**config.mk**
```make
export PLATFORM = ihp-sg13g2
export DESIGN_NAME = nv_nvdla_cvif_write_eg
export DESIGN_NICKNAME = d
export VERILOG_FILES = /design/src/rtl/nv_nvdla_cvif_pkg.sv /design/src/rtl/nv_nvdla_cvif_write_eg_bfifo.sv /design/src/rtl/nv_nvdla_cvif_write_eg.sv
export SDC_FILE = /design/constraint.sdc
export NUM_CORES = 1
export LEC_CHECK = 0
export BUFFER_PORTS_ARGS = -buffer_cell sg13g2_buf_4
export CAP_MARGIN = 20
export CORE_AREA = 20 20 116 119
export CTS_BUF_LIST = sg13g2_buf_8
export DETAILED_ROUTE_END_ITERATION = 10
export DIE_AREA = 0 0 136 139
export PLACE_DENSITY_LB_ADDON = 0.25
export SYNTH_ARGS = -nofsm -noshare
export SYNTH_HDL_FRONTEND = slang
export SYNTH_HIERARCHICAL = 1
export SYNTH_SLANG_ARGS = --single-unit
```
**constraint.sdc**
```tcl
create_clock -name nvdla_core_clk -period 4.01 [get_ports nvdla_core_clk]
set_input_delay 0.6015 -clock nvdla_core_clk [delete_from_list [all_inputs] [get_ports nvdla_core_clk]]
set_output_delay 0.6015 -clock nvdla_core_clk [all_outputs]
set_load 0.03 [all_outputs]
```
**src/rtl/nv_nvdla_cvif_pkg.sv**
```systemverilog
// Shared CVIF constants: thread ids, CQ entry layout, AXI response codes.
package nv_nvdla_cvif_pkg;

   localparam int unsigned NUM_THREADS  = 5;
   localparam int unsigned B_FIFO_DEPTH = 2;
   localparam int unsigned ID_W         = 8;
   localparam int unsigned RESP_W       = 2;
   localparam int unsigned TID_W        = 3;

   localparam int unsigned BDMA = 0;
   localparam int unsigned SDP  = 1;
   localparam int unsigned PDP  = 2;
   localparam int unsigned CDP  = 3;
   localparam int unsigned RBK  = 4;

   // CQ entry: {axi_len[1:0], require_ack}
   localparam int unsigned CQ_ENTRY_W = 3;
   localparam int unsigned CQ_ACK_BIT = 0;
   localparam int unsigned CQ_LEN_LSB = 1;
   localparam int unsigned CQ_LEN_W   = 2;

   localparam logic [RESP_W-1:0] AXI_RESP_OKAY = 2'b00;

endpackage

```
**src/rtl/nv_nvdla_cvif_write_eg_bfifo.sv**
```systemverilog
// Register FIFO with a registered not-full flag, used as the B-response skid buffer.
module nv_nvdla_cvif_write_eg_bfifo #(
   parameter int unsigned WIDTH = 10,
   parameter int unsigned DEPTH = 2
) (
   input  logic             clk,
   input  logic             rst,
   input  logic             push,
   input  logic [WIDTH-1:0] wr_data,
   input  logic             pop,
   output logic             head_vld_c,
   output logic [WIDTH-1:0] head_data_c,
   output logic             not_full
);

   localparam int unsigned PTR_W = (DEPTH > 1) ? $clog2(DEPTH) : 1;
   localparam int unsigned CNT_W = $clog2(DEPTH + 1);

   logic [WIDTH-1:0] mem [DEPTH];
   logic [PTR_W-1:0] wr_ptr;
   logic [PTR_W-1:0] rd_ptr;
   logic [CNT_W-1:0] count;
   logic [CNT_W-1:0] count_nxt;
   logic             push_ok;
   logic             pop_ok;

   function automatic logic [PTR_W-1:0] ptr_inc(input logic [PTR_W-1:0] p);
      return (p == PTR_W'(DEPTH - 1)) ? '0 : p + PTR_W'(1);
   endfunction

   assign head_vld_c  = (count != '0);
   assign head_data_c = mem[rd_ptr];
   assign push_ok     = push & not_full;
   assign pop_ok      = pop & head_vld_c;

   always_comb begin
      count_nxt = count;
      case ({push_ok, pop_ok})
         2'b10:   count_nxt = count + CNT_W'(1);
         2'b01:   count_nxt = count - CNT_W'(1);
         default: count_nxt = count;
      endcase
   end

   // not_full is looked ahead from count_nxt so it is a clean flop output
   always_ff @(posedge clk or posedge rst) begin
      if (rst) begin
         count    <= '0;
         wr_ptr   <= '0;
         rd_ptr   <= '0;
         not_full <= 1'b0;
      end else begin
         count    <= count_nxt;
         not_full <= (count_nxt != CNT_W'(DEPTH));
         if (push_ok) wr_ptr <= ptr_inc(wr_ptr);
         if (pop_ok)  rd_ptr <= ptr_inc(rd_ptr);
      end
   end

   always_ff @(posedge clk) begin
      if (push_ok) mem[wr_ptr] <= wr_data;
   end

endmodule

```
**src/rtl/nv_nvdla_cvif_write_eg.sv**
```systemverilog
// CVIF write egress: matches NOC B responses to CQ heads, issues completions and length credits.
module nv_nvdla_cvif_write_eg #(
   parameter int unsigned NUM_THREADS  = nv_nvdla_cvif_pkg::NUM_THREADS,
   parameter int unsigned B_FIFO_DEPTH = nv_nvdla_cvif_pkg::B_FIFO_DEPTH,
   parameter int unsigned ID_W         = nv_nvdla_cvif_pkg::ID_W
) (
   input  logic                                                nvdla_core_clk,
   input  logic                                                nvdla_core_rst,
   input  logic                                                noc2cvif_axi_b_bvalid,
   output logic                                                noc2cvif_axi_b_bready,
   input  logic [ID_W-1:0]                                     noc2cvif_axi_b_bid,
   input  logic [nv_nvdla_cvif_pkg::RESP_W-1:0]                noc2cvif_axi_b_bresp,
   input  logic [NUM_THREADS-1:0]                              cq_rd_pvld,
   output logic [NUM_THREADS-1:0]                              cq_rd_prdy,
   input  logic [NUM_THREADS*nv_nvdla_cvif_pkg::CQ_ENTRY_W-1:0] cq_rd_pd,
   output logic                                                cvif2bdma_wr_rsp_complete,
   output logic                                                cvif2sdp_wr_rsp_complete,
   output logic                                                cvif2pdp_wr_rsp_complete,
   output logic                                                cvif2cdp_wr_rsp_complete,
   output logic                                                cvif2rbk_wr_rsp_complete,
   output logic                                                eg2ig_axi_vld,
   output logic [nv_nvdla_cvif_pkg::CQ_LEN_W-1:0]              eg2ig_axi_len,
   output logic                                                eg_err_bid,
   output logic                                                eg_err_bresp
);

   import nv_nvdla_cvif_pkg::*;

   localparam int unsigned ENT_W = ID_W + RESP_W;

   logic                   fifo_not_full;
   logic                   b_push;
   logic                   head_vld;
   logic [ENT_W-1:0]       head_data;
   logic [ID_W-1:0]        head_bid;
   logic [RESP_W-1:0]      head_bresp;
   logic [TID_W-1:0]       head_tid;
   logic                   head_legal;
   logic [NUM_THREADS-1:0] tid_onehot;
   logic [CQ_ENTRY_W-1:0]  cur_entry;
   logic                   cur_pvld;
   logic                   retire;
   logic                   drop;
   logic                   fifo_pop;
   logic [NUM_THREADS-1:0] complete;

   assign noc2cvif_axi_b_bready = fifo_not_full;
   assign b_push                = noc2cvif_axi_b_bvalid & fifo_not_full;

   nv_nvdla_cvif_write_eg_bfifo #(
      .WIDTH (ENT_W),
      .DEPTH (B_FIFO_DEPTH)
   ) u_bfifo (
      .clk         (nvdla_core_clk),
      .rst         (nvdla_core_rst),
      .push        (b_push),
      .wr_data     ({noc2cvif_axi_b_bid, noc2cvif_axi_b_bresp}),
      .pop         (fifo_pop),
      .head_vld_c  (head_vld),
      .head_data_c (head_data),
      .not_full    (fifo_not_full)
   );

   assign head_bid   = head_data[ENT_W-1:RESP_W];
   assign head_bresp = head_data[RESP_W-1:0];
   assign head_tid   = head_bid[TID_W-1:0];
   assign head_legal = (head_bid[ID_W-1:TID_W] == '0) && (32'(head_tid) < NUM_THREADS);

   // Select the CQ head of the thread named by the B head
   always_comb begin
      tid_onehot = '0;
      cur_entry  = '0;
      cur_pvld   = 1'b0;
      for (int unsigned t = 0; t < NUM_THREADS; t++) begin
         if (32'(head_tid) == t) begin
            tid_onehot[t] = 1'b1;
            cur_entry     = cq_rd_pd[t*CQ_ENTRY_W +: CQ_ENTRY_W];
            cur_pvld      = cq_rd_pvld[t];
         end
      end
   end

   assign cq_rd_prdy = (head_vld && head_legal) ? tid_onehot : '0;
   assign retire     = head_vld & head_legal & cur_pvld;
   assign drop       = head_vld & ~head_legal;
   assign fifo_pop   = retire | drop;

   // Retire results appear one cycle later as single-cycle pulses
   always_ff @(posedge nvdla_core_clk or posedge nvdla_core_rst) begin
      if (nvdla_core_rst) begin
         eg2ig_axi_vld <= 1'b0;
         eg2ig_axi_len <= '0;
         complete      <= '0;
         eg_err_bid    <= 1'b0;
         eg_err_bresp  <= 1'b0;
      end else begin
         eg2ig_axi_vld <= retire;
         eg2ig_axi_len <= retire ? cur_entry[CQ_LEN_LSB +: CQ_LEN_W] : '0;
         complete      <= (retire && cur_entry[CQ_ACK_BIT]) ? tid_onehot : '0;
         if (drop) eg_err_bid <= 1'b1;
         if (retire && (head_bresp != AXI_RESP_OKAY)) eg_err_bresp <= 1'b1;
      end
   end

   assign cvif2bdma_wr_rsp_complete = complete[BDMA];
   assign cvif2sdp_wr_rsp_complete  = complete[SDP];
   assign cvif2pdp_wr_rsp_complete  = complete[PDP];
   assign cvif2cdp_wr_rsp_complete  = complete[CDP];
   assign cvif2rbk_wr_rsp_complete  = complete[RBK];

endmodule
```
==> parameters.txt, run 1 <==
Parameter                              Value

Global route
  Via count of the first global-routing pass    1,368
  Tot GR Track Use    0.04473
  Gr ovfl total    0
  Pin count of the biggest net entering global routing    9
  Global-route wire length before repair    8992 um
  Initial antenna violation count    0

STA
  Relative slew slack    0.8814
  Setup tns final    0 ns
  Final WS setup    1.676 ns
  Unrepaired setup endpoints after global routing    false
  Number of hold violations in the final report    0
  Max-slew violations    0
  Clock skew    0.001183 ns
  Post-route clock period utilization    0.5819
  F_max    428.5 MHz
  Slew at the pin closest to its max-slew limit    0.2973 ns
  Max-fanout violation count    0
  Shortest clock period the worst path allows after layout    2.334 ns
  Endpoints failing setup    0

Worst setup path
  R2r setup slk    2.09 ns
  Endpoint of the worst-slack reg-to-reg timing path    u_bfifo/count[1]
  Endpoint required time on the critical path    3.41 ns
  Launching point of the worst reg2reg path    u_bfifo/rd_ptr
  Critical path launch point type    flop
  Crit path arrival time    1.73 ns
  Element type at the critical path end    primary output
  Path depth of the worst reg2reg path    9
  Critical path start-end classification    reg -> out
  Largest driver fanout on the critical path    7

Place
  Placed cell areas    3968 um^2
  Post-detailed-placement half-perimeter wirelength    4713 um
  Minimum setup slack after placement    1.870 ns
  Final Wtd Congestion    0.4867
  # port buffers    48

Power
  Net switching fraction of the power    0.2437
  Final Total Pwr    1.400 mW
  Internal power contribution    1.059 mW
  Worst voltage drop across the vdd grid    2.382 mV
  Combinational power share    0.314
  Power per standard cell area    332.7 nW/um^2
  Leakage power total    326.3 nW
  Sw power    0.3412 mW
  Clk pwr share    0.187
  Power share of the sequential group    0.498

Layout
  Final cell area excluding filler cells    4208 um^2
  Synth-to-layout area growth    31.09%
  NumNets Final    260
  Most common library cell in the layout ignoring fill and taps    sg13g2_buf_4
  Proportion of layout cells with a drive suffix above 1    0.2696
  Commonest non-fill, non-tap cells in the layout    sg13g2_buf_4 (48), sg13g2_mux2_1 (35), sg13g2_dfrbpq_1 (35)
  # diodes    0

Synthesis
  Unique masters post-synth    29
  Biggest area contributors in the synthesized netlist    sg13g2_dfrbpq_1 (53%), sg13g2_mux2_1 (20%), sg13g2_and2_1 (2.3%)
  Dominant cell type by area after synthesis    sg13g2_dfrbpq_1
  Xor-xnor portion of the synthesized cell area    0.01809
  Multiplexer fraction of the synthesized cell area    0.1979
  Syn Inst Count    147
  Warnings, synthesis    4
  Seq cells post-synth    35
  Share of the synthesized area in compound gates (AO/OA/AOI/OAI)    0.05763
  Post-synthesis sequential area ratio    0.5342
  Synthesized area divided by synthesized cell count    21.83 um^2
  Area share of and/or/nand/nor cells after synthesis    0.1323
  Fraction of synthesized cell area taken by the top area cell type    0.5342
  Combinational family with the most area after synthesis    multiplexers
  Syn Std Cell Area    3210 um^2

Floorplanning
  Area inside the core boundary    9027 um^2
  Area enclosed by the die boundary    18,900 um^2
  Die extent in x    136 um
  Cell row count    25
  Tap cell count    0
  Initial core utilization    0.3556
  I/O pin count    49
  Floorplan die height    139 um

Clock tree
  Clock tree root buffer cell    sg13g2_buf_8
  Clock Sink Count    35
  Post-CTS Setup Repair Bufs    0
  Total clock buffers created by CTS    9
  H-tree level count    3
  Post-CTS Hold Fix Bufs    0
  CTS tree    built
  Maximum root-to-sink buffer count    2
  Clock slew at reported path FFs    0.03 ns
  Quantity of gates resized following cts    0
  Skew-Pair Late Insertion Delay    0.17 ns

Worst hold path
  Worst hold stages    1
  Path class of the lowest-slack min-delay path    reg -> reg
  Hold endpoint    eg_err_bid
  Hold Crit Start    eg_err_bid

Run status
  Run status    finished clean

Flow run
  Max capacitance violation total    0

Routing
  Via density    5.270
  Total Wirelength    5794 um
  TritonRoute pass-1 iters    4
  Wire length per cell    25.19 um
  Initial detailed-routing violation count    39
  Routed Antenna Nets    0
  Number of remaining DRC errors    0
  Overall via count from detail_route    1,212
==> routing by layer <==
layer   track usage  part of all wire  vias up  routed length [um]
Metal5            0                 0        -                   0
Metal4            0                 0        0                   0
Metal3      0.07589              0.48        0                2762
Metal2       0.1057              0.52      519                3032
Metal1            -                 -      693                   -
==> worst max-delay path by stage <==
| stage | endpoint | startpoint | slack [ns] |
|---|---|---|---|
| 5_1_grt | cq_rd_prdy[1] | u_bfifo/rd_ptr | 1.55 |
| 6_report | cq_rd_prdy[1] | u_bfifo/rd_ptr | 1.68 |
| 2_1_floorplan | cq_rd_prdy[2] | u_bfifo/rd_ptr | 1.96 |
| 3_5_place_dp | cq_rd_prdy[1] | u_bfifo/rd_ptr | 1.87 |
| 3_3_place_gp | cq_rd_prdy[1] | u_bfifo/rd_ptr | 1.93 |
| 4_1_cts | cq_rd_prdy[1] | u_bfifo/rd_ptr | 1.68 |
==> sequential cells by signal (all words and copies together), names as in the netlist <==
name	flops
complete	5
eg2ig_axi_len	2
eg2ig_axi_vld	1
eg_err_bid	1
eg_err_bresp	1
u_bfifo/count	2
u_bfifo/mem	20
u_bfifo/not_full	1
u_bfifo/rd_ptr	1
u_bfifo/wr_ptr	1
==> critical path: stages (launching register included) <==
cell and delay, ns:
sg13g2_dfrbpq_1 0.25, sg13g2_buf_1 0.22, sg13g2_mux2_1 0.22, sg13g2_nor4_2 0.16, sg13g2_nand4_1 0.31, sg13g2_nor2_1 0.16
sg13g2_and2_1 0.13, sg13g2_buf_4 0.11
==> cell usage after synthesis (all sizes together) <==
| cell | instances |
|---|---|
| a21o | 5 |
| a21oi | 3 |
| a221oi | 2 |
| a22oi | 3 |
| and2 | 9 |
| and4 | 5 |
| buf | 7 |
| dfrbpq | 35 |
| inv | 8 |
| mux2 | 35 |
| nand2 | 5 |
| nand3 | 1 |
| nand3b | 5 |
| nand4 | 1 |
| nor2 | 5 |
| nor2b | 5 |
| nor3 | 1 |
| nor4 | 2 |
| o21ai | 3 |
| or2 | 2 |
| tiehi | 1 |
| xnor2 | 4 |
==> final cells by class <==
| cell class | count | area [um^2] |
|---|---|---|
| Clock buffer | 9 | 212.3 |
| Clock inverter | 5 | 27.22 |
| Fill cell | 553 | 4819 |
| Inverter | 8 | 43.55 |
| Multi-Input combinational cell | 96 | 1303 |
| Sequential cell | 35 | 1715 |
| Tie cell | 20 | 145.2 |
| Timing Repair Buffer | 57 | 762.0 |
==> power groups by stage <==
stage / combinational (mW) / sequential [mW] / clock (mW)
2_1_floorplan: 0.409 / 0.688 / 0
3_3_place_gp: 0.437 / 0.708 / 0
3_5_place_dp: 0.442 / 0.705 / 0
4_1_cts: 0.445 / 0.702 / 0.269
5_1_grt: 0.485 / 0.710 / 0.282
6_report: 0.440 / 0.698 / 0.262
==> cells by family after synthesis <==
logic type / Yosys count
AO/OA/AOI/OAI: 16
XOR/XNOR: 4
other: 1
buffers and inverters: 15
flip-flops: 35
multiplexers: 35
AND/OR/NAND/NOR: 41
==> stage by stage <==
step / hold WS (ns) / std cells / utilization
2_1_floorplan: 0.2805 / 166 / -
3_3_place_gp: 0.2908 / 216 / 0.4396
3_5_place_dp: 0.2804 / 216 / 0.4396
4_1_cts: 0.2890 / 230 / 0.4661
5_1_grt: 0.2982 / 230 / 0.4661
6_report: 0.2855 / 230 / 0.4661
Power figures use the tool's default switching activity.
==> inputs of run 2 (changes only) <==
ABC_AREA = 1   (was default)
CORE_AREA = 20 20 115 118   (was 20 20 116 119)
DIE_AREA = 0 0 135 138   (was 0 0 136 139)
clock period = 2 ns   (was 4.01 ns; I/O delays follow)
==> run 2 against run 1 <==
  * Area after synthesis decreased by 1.3%
  * Clock power increased by 100%
  * Wire length increased by 0.67%
  * Final cell count increased by 20%
  * Synthesized cell count increased by 31%
  * Core utilization increased by 0.76 points
  * Highest routed layer is now Metal4
  * Largest power group unchanged
  * Largest cell class unchanged
==> parameters.txt, run 2 <==
Parameter                              Value

Worst setup path
  Critical path buffer and inverter count    3
  Peak per-stage delay on the critical path    0.30 ns
  Top cell by count, worst path    sg13g2_nor2_1
  Critical path start-end classification    reg -> out
  Element type at the critical path end    primary output
  Endpoint required time on the critical path    1.70 ns
  Slowest-stage cell, CP    sg13g2_dfrbpq_1
  Critical path launch point type    flop
  Largest driver fanout on the critical path    8
  Crit path arrival time    1.51 ns
  Cell type group with the largest total delay on the critical path    buffers and inverters
  Cells traversed along the worst timing path    buf_1, mux2_1, nor2_1, nand2_1, nor3_2, inv_1, nor2_1, buf_4

Synthesis
  Synthesized area divided by synthesized cell count    16.41 um^2
  Most repeated cell in the gate-level netlist after synthesis    sg13g2_dfrbpq_1
  Dominant cell type by area after synthesis    sg13g2_dfrbpq_1
  Unique masters post-synth    23
  Syn Std Cell Area    3168 um^2
  Warnings, synthesis    4
  Biggest area contributors in the synthesized netlist    sg13g2_dfrbpq_1 (54%), sg13g2_nand2_1 (7.3%), sg13g2_o21ai_1 (6.6%)
  Post-synthesis sequential area ratio    0.5413
  Fraction of synthesized cell area taken by the top area cell type    0.5413
  Most instantiated cells after synthesis    sg13g2_dfrbpq_1 (35), sg13g2_nand2_1 (32), sg13g2_inv_1 (24)
  Syn Inst Count    193
  Most used DFF post-synth    sg13g2_dfrbpq_1
  Seq cells post-synth    35

Clock tree
  H-tree level count    3
  Quantity of gates resized following cts    0
  Skew-Pair Late Insertion Delay    0.17 ns
  Clock tree root buffer cell    sg13g2_buf_8
  CTS tree    built
  Clock Sink Count    35
  Post-CTS Hold Fix Bufs    0
  Post-CTS Setup Repair Bufs    0
  Maximum root-to-sink buffer count    2
  Clock slew at reported path FFs    0.03 ns
  Total clock buffers created by CTS    9

STA
  Relative slew slack    0.8837
  Shortest clock period the worst path allows after layout    1.806 ns
  Number of hold violations in the final report    0
  Clock skew    0.002984 ns
  Max-slew violations    0
  Setup tns final    0 ns
  Slew at the pin closest to its max-slew limit    0.2915 ns
  Endpoints failing setup    0
  Post-route clock period utilization    0.9030
  Max-fanout violation count    0
  Unrepaired setup endpoints after global routing    false
  F_max    553.7 MHz
  Final hold slack    0.2867 ns

Floorplanning
  Area enclosed by the die boundary    18,630 um^2
  Tap cell count    0
  Area inside the core boundary    8936 um^2
  Die extent in x    135 um
  Floorplan die height    138 um
  Cell row count    25
  I/O pin count    49
  Initial core utilization    0.3545

Layout
  FF/Latch Area    1715 um^2
  Largest reg by FF count    u_bfifo/mem
  Synth-to-layout area growth    33.62%
  # diodes    0
  Largest register FFs    20
  Top flop regs    u_bfifo/mem x20, complete x5
  Proportion of layout cells with a drive suffix above 1    0.2671
  Most common library cell in the layout ignoring fill and taps    sg13g2_buf_4
  Combined area of the multi-input logic cells    1198 um^2
  Commonest non-fill, non-tap cells in the layout    sg13g2_buf_4 (48), sg13g2_dfrbpq_1 (35), sg13g2_nand2_1 (32)
  Number of filler instances in the final layout    542
  NumNets Final    307
  Final cell area excluding filler cells    4233 um^2

Power
  Leakage power total    319.7 nW
  Power per standard cell area    669.6 nW/um^2
  Worst voltage drop across the vdd grid    3.970 mV
  Final Total Pwr    2.834 mW

Routing
  Number of remaining DRC errors    0
  WL Metal4    7 um
  Total Wirelength    5833 um
  Overall via count from detail_route    1,389
  Via density    5.014
  Routed Antenna Nets    0
  Wire length per cell    21.06 um
  TritonRoute pass-1 iters    3
  Total length of routed Metal3 wires    2958 um
  Initial detailed-routing violation count    82
  Sum of routed wire segments on Metal2    2867 um

Place
  # port buffers    48
  Final Wtd Congestion    0.4923
  Post-detailed-placement half-perimeter wirelength    4741 um
  Placed cell areas    3993 um^2

Global route
  Pin count of the biggest net entering global routing    9
  Gr ovfl total    0
  Global-route wire length before repair    9302 um
  Initial antenna violation count    0
  Tot GR Track Use    0.04560
  Via count of the first global-routing pass    1,534

Flow run
  Max capacitance violation total    0

Worst hold path
  Path class of the lowest-slack min-delay path    reg -> reg

Run status
  Run status    finished clean
==> run 2: tightest hold or removal path: cells and delay by family (launching register included) <==
kind,cells,cell delay (ns)
compound gates,1,0.04
flops,1,0.17
simple gates,1,0.04
==> run 2: power breakdown <==
group          switching [mW]  internal (mW)
Sequential              0.107           1.30
Clock                   0.189          0.337
Combinational           0.513          0.387
==> run 2: kinds of logic (layout without fill, tap and decap cells) <==
family | Yosys count | after routing | synth area share
buf+inv | 34 | 99 | 0.07847
compound gates | 31 | 31 | 0.08990
simple gates | 79 | 79 | 0.2171
xor+xnor | 3 | 3 | 0.01375
other cells | 1 | 20 | 0.002291
mux | 10 | 10 | 0.05728
flops | 35 | 35 | 0.5413
==> run 2: cell type report <==
cell class              instances  area share
flip-flops and latches         35      0.4051
multi-input cells             123      0.2829
repair buffers                 56      0.1783
clock buffers                   9     0.05015
inverters                      29     0.04286
tie cells                      20     0.03429
clock inverters                 5    0.006429
==> run 2: final timing paths <==
kind / slack, ns / start / end / cells after the start
setup / recovery: 0.19 / u_bfifo/rd_ptr / cq_rd_prdy[1] / 8
hold / removal: 0.29 / u_bfifo/mem[1][7] / u_bfifo/mem[1][7] / 2
setup reg to reg: 0.38 / u_bfifo/rd_ptr / u_bfifo/not_full / 11
hold reg to reg: 0.29 / u_bfifo/mem[1][7] / u_bfifo/mem[1][7] / 2
max in group asynchronous: 1.34 / nvdla_core_rst / complete[0] / 3
min in group asynchronous: 0.42 / nvdla_core_rst / eg2ig_axi_vld / 2
==> run 2: per-stage QoR <==
stage / util / setup WS [ns] / std cells
floorplan: - / 0.4653 / 212
global placement: 0.4469 / 0.3702 / 263
detailed placement: 0.4469 / 0.3545 / 263
CTS: 0.4737 / 0.1408 / 277
global route: 0.4737 / 0.02719 / 277
finish: 0.4737 / 0.1941 / 277
==> run 2: layer usage <==
metal	part of all wire	vias to the layer above	global-route usage
Metal2	0.49	591	0.1041
Metal1	-	796	-
Metal5	0	-	0
Metal3	0.51	2	0.08039
Metal4	0.0012	0	0
==> inputs of run 3 (changes only) <==
CELL_PAD_IN_SITES_DETAIL_PLACEMENT = 0   (was default)
CELL_PAD_IN_SITES_GLOBAL_PLACEMENT = 2   (was default)
CORE_AREA = 20 20 121 124   (was 20 20 115 118)
DIE_AREA = 0 0 141 144   (was 0 0 135 138)
==> run 3 against run 2 <==
  * Global-route usage is 0.25 points lower
  * Largest power group unchanged
  * Critical path depth stayed put
  * Critical path type unchanged
  * Clock skew is 0.0015 ns lower
  * Via count is 2.0% higher
  * Total power is 0.91% higher
  * Fmax is 1.4% lower
  * Final cell count is 0.36% higher
  * Wire length is 3.5% higher
  * Setup slack worse by 0.025 ns
  * Non-clock buffer count is 1 higher
  * Combinational power is 0.9% higher
  * Highest routed layer unchanged
  * Count of clock-buffer cells in the layout stayed put
==> parameters.txt, run 3 (synthesized netlist as in run 2, its figures left out) <==
Parameter                              Value

Floorplanning
  Floorplan die height    144 um
  Area inside the core boundary    9907 um^2
  I/O pin count    49
  Die extent in x    141 um
  Cell row count    26
  Tap cell count    0
  Area enclosed by the die boundary    20,300 um^2
  Initial core utilization    0.3198

STA
  Max-slew violations    0
  Final WS setup    0.1692 ns
  Slew at the pin closest to its max-slew limit    0.2581 ns
  Shortest clock period the worst path allows after layout    1.831 ns
  Final hold slack    0.2816 ns
  Endpoints failing setup    0
  Max-fanout violation count    0
  F_max    546.2 MHz
  Number of hold violations in the final report    0
  Relative slew slack    0.8971
  Setup tns final    0 ns
  Unrepaired setup endpoints after global routing    false
  Post-route clock period utilization    0.9154
  Clock skew    0.001510 ns

Clock tree
  CTS tree    built
  Post-CTS Hold Fix Bufs    0
  Clock Sink Count    35
  Quantity of gates resized following cts    0
  H-tree level count    3
  Maximum root-to-sink buffer count    2
  Clock slew at reported path FFs    0.03 ns
  Clock tree root buffer cell    sg13g2_buf_8
  Skew-Pair Late Insertion Delay    0.17 ns
  Post-CTS Setup Repair Bufs    0
  Total clock buffers created by CTS    9

Routing
  Sum of routed wire segments on Metal2    2877 um
  Number of remaining DRC errors    0
  Overall via count from detail_route    1,417
  WL Metal4    8 um
  TritonRoute pass-1 iters    4
  Wire length per cell    21.72 um
  Total length of routed Metal3 wires    3154 um
  Routed Antenna Nets    0
  Initial detailed-routing violation count    30
  Total Wirelength    6039 um
  Via density    5.097

Worst hold path
  Hold Crit Start    eg_err_bid
  Path class of the lowest-slack min-delay path    reg -> reg
  Worst hold stages    1
  Hold endpoint    eg_err_bid

Global route
  Global-route wire length before repair    9540 um
  Gr ovfl total    0
  Initial antenna violation count    0
  Pin count of the biggest net entering global routing    9
  Tot GR Track Use    0.04315
  Via count of the first global-routing pass    1,574

Layout
  Final cell area excluding filler cells    4240 um^2
  Number of standard cells in the layout, taps in and fillers out    278
  NumNets Final    308
  Commonest non-fill, non-tap cells in the layout    sg13g2_buf_4 (48), sg13g2_dfrbpq_1 (35), sg13g2_nand2_1 (32)
  Layout Utilization    0.4280
  Top flop regs    u_bfifo/mem x20, complete x5
  Largest reg by FF count    u_bfifo/mem
  Most common library cell in the layout ignoring fill and taps    sg13g2_buf_4
  Synth-to-layout area growth    33.85%
  # diodes    0
  Proportion of layout cells with a drive suffix above 1    0.2662
  Largest register FFs    20

Place
  Placed cell areas    4001 um^2
  Final Wtd Congestion    0.4993
  Post-detailed-placement half-perimeter wirelength    4886 um
  Minimum setup slack after placement    0.3350 ns
  Post-placement cell count    264
  # port buffers    48

Worst setup path
  Crit path arrival time    1.53 ns
  Launching point of the worst reg2reg path    u_bfifo/rd_ptr
  Endpoint of the worst-slack reg-to-reg timing path    u_bfifo/not_full
  Path depth of the worst reg2reg path    12
  Endpoint required time on the critical path    1.70 ns
  Slowest-stage cell, CP    sg13g2_dfrbpq_1
  Largest driver fanout on the critical path    7
  Cells traversed along the worst timing path    buf_1, mux2_1, nor3_1, nand2_1, nor3_2, inv_1, nor2_1, buf_4
  Critical path start-end classification    reg -> out
  Critical path launch point type    flop
  Peak per-stage delay on the critical path    0.29 ns
  R2r setup slk    0.35 ns
  Crit path launch    u_bfifo/rd_ptr
  Element type at the critical path end    primary output

Power
  Leakage power total    376.0 nW
  Worst voltage drop across the vdd grid    7.145 mV
  Power per standard cell area    674.5 nW/um^2
  Final Total Pwr    2.860 mW

Run status
  Run status    finished clean

Flow run
  Max capacitance violation total    0
## run 3: worst max path at each step
stage / end
6_report: cq_rd_prdy[4]
5_1_grt: cq_rd_prdy[0]
4_1_cts: cq_rd_prdy[4]
3_3_place_gp: u_bfifo/not_full
2_1_floorplan: u_bfifo/not_full
3_5_place_dp: cq_rd_prdy[4]
## run 3: layout make-up
class / instances / area, um^2
Multi-Input combinational cell: 123 / 1198
Inverter: 29 / 181.4
Sequential cell: 35 / 1715
Tie cell: 20 / 145.2
Timing Repair Buffer: 57 / 762.0
Clock inverter: 5 / 27.22
Fill cell: 634 / 5666
Clock buffer: 9 / 212.3
## run 3: power breakdown
group | internal (mW) | switching [mW]
Sequential | 1.30 | 0.111
Combinational | 0.388 | 0.520
Clock | 0.337 | 0.202
Total | 2.03 | 0.832
## run 3: per-layer routing
metal | global-route usage | part of all wire | vias up
Metal4 | 0 | 0.0013 | 0
Metal2 | 0.09400 | 0.48 | 619
Metal1 | - | - | 796
Metal3 | 0.07963 | 0.52 | 2
Metal5 | 0 | 0 | -
## run 3: worst max-delay path: cells and delay by family (launching register included)
family                 cells  cell delay, ns
AND/OR/NAND/NOR            4            0.44
buffers and inverters      3            0.44
flip-flops                 1            0.29
multiplexers               1            0.20
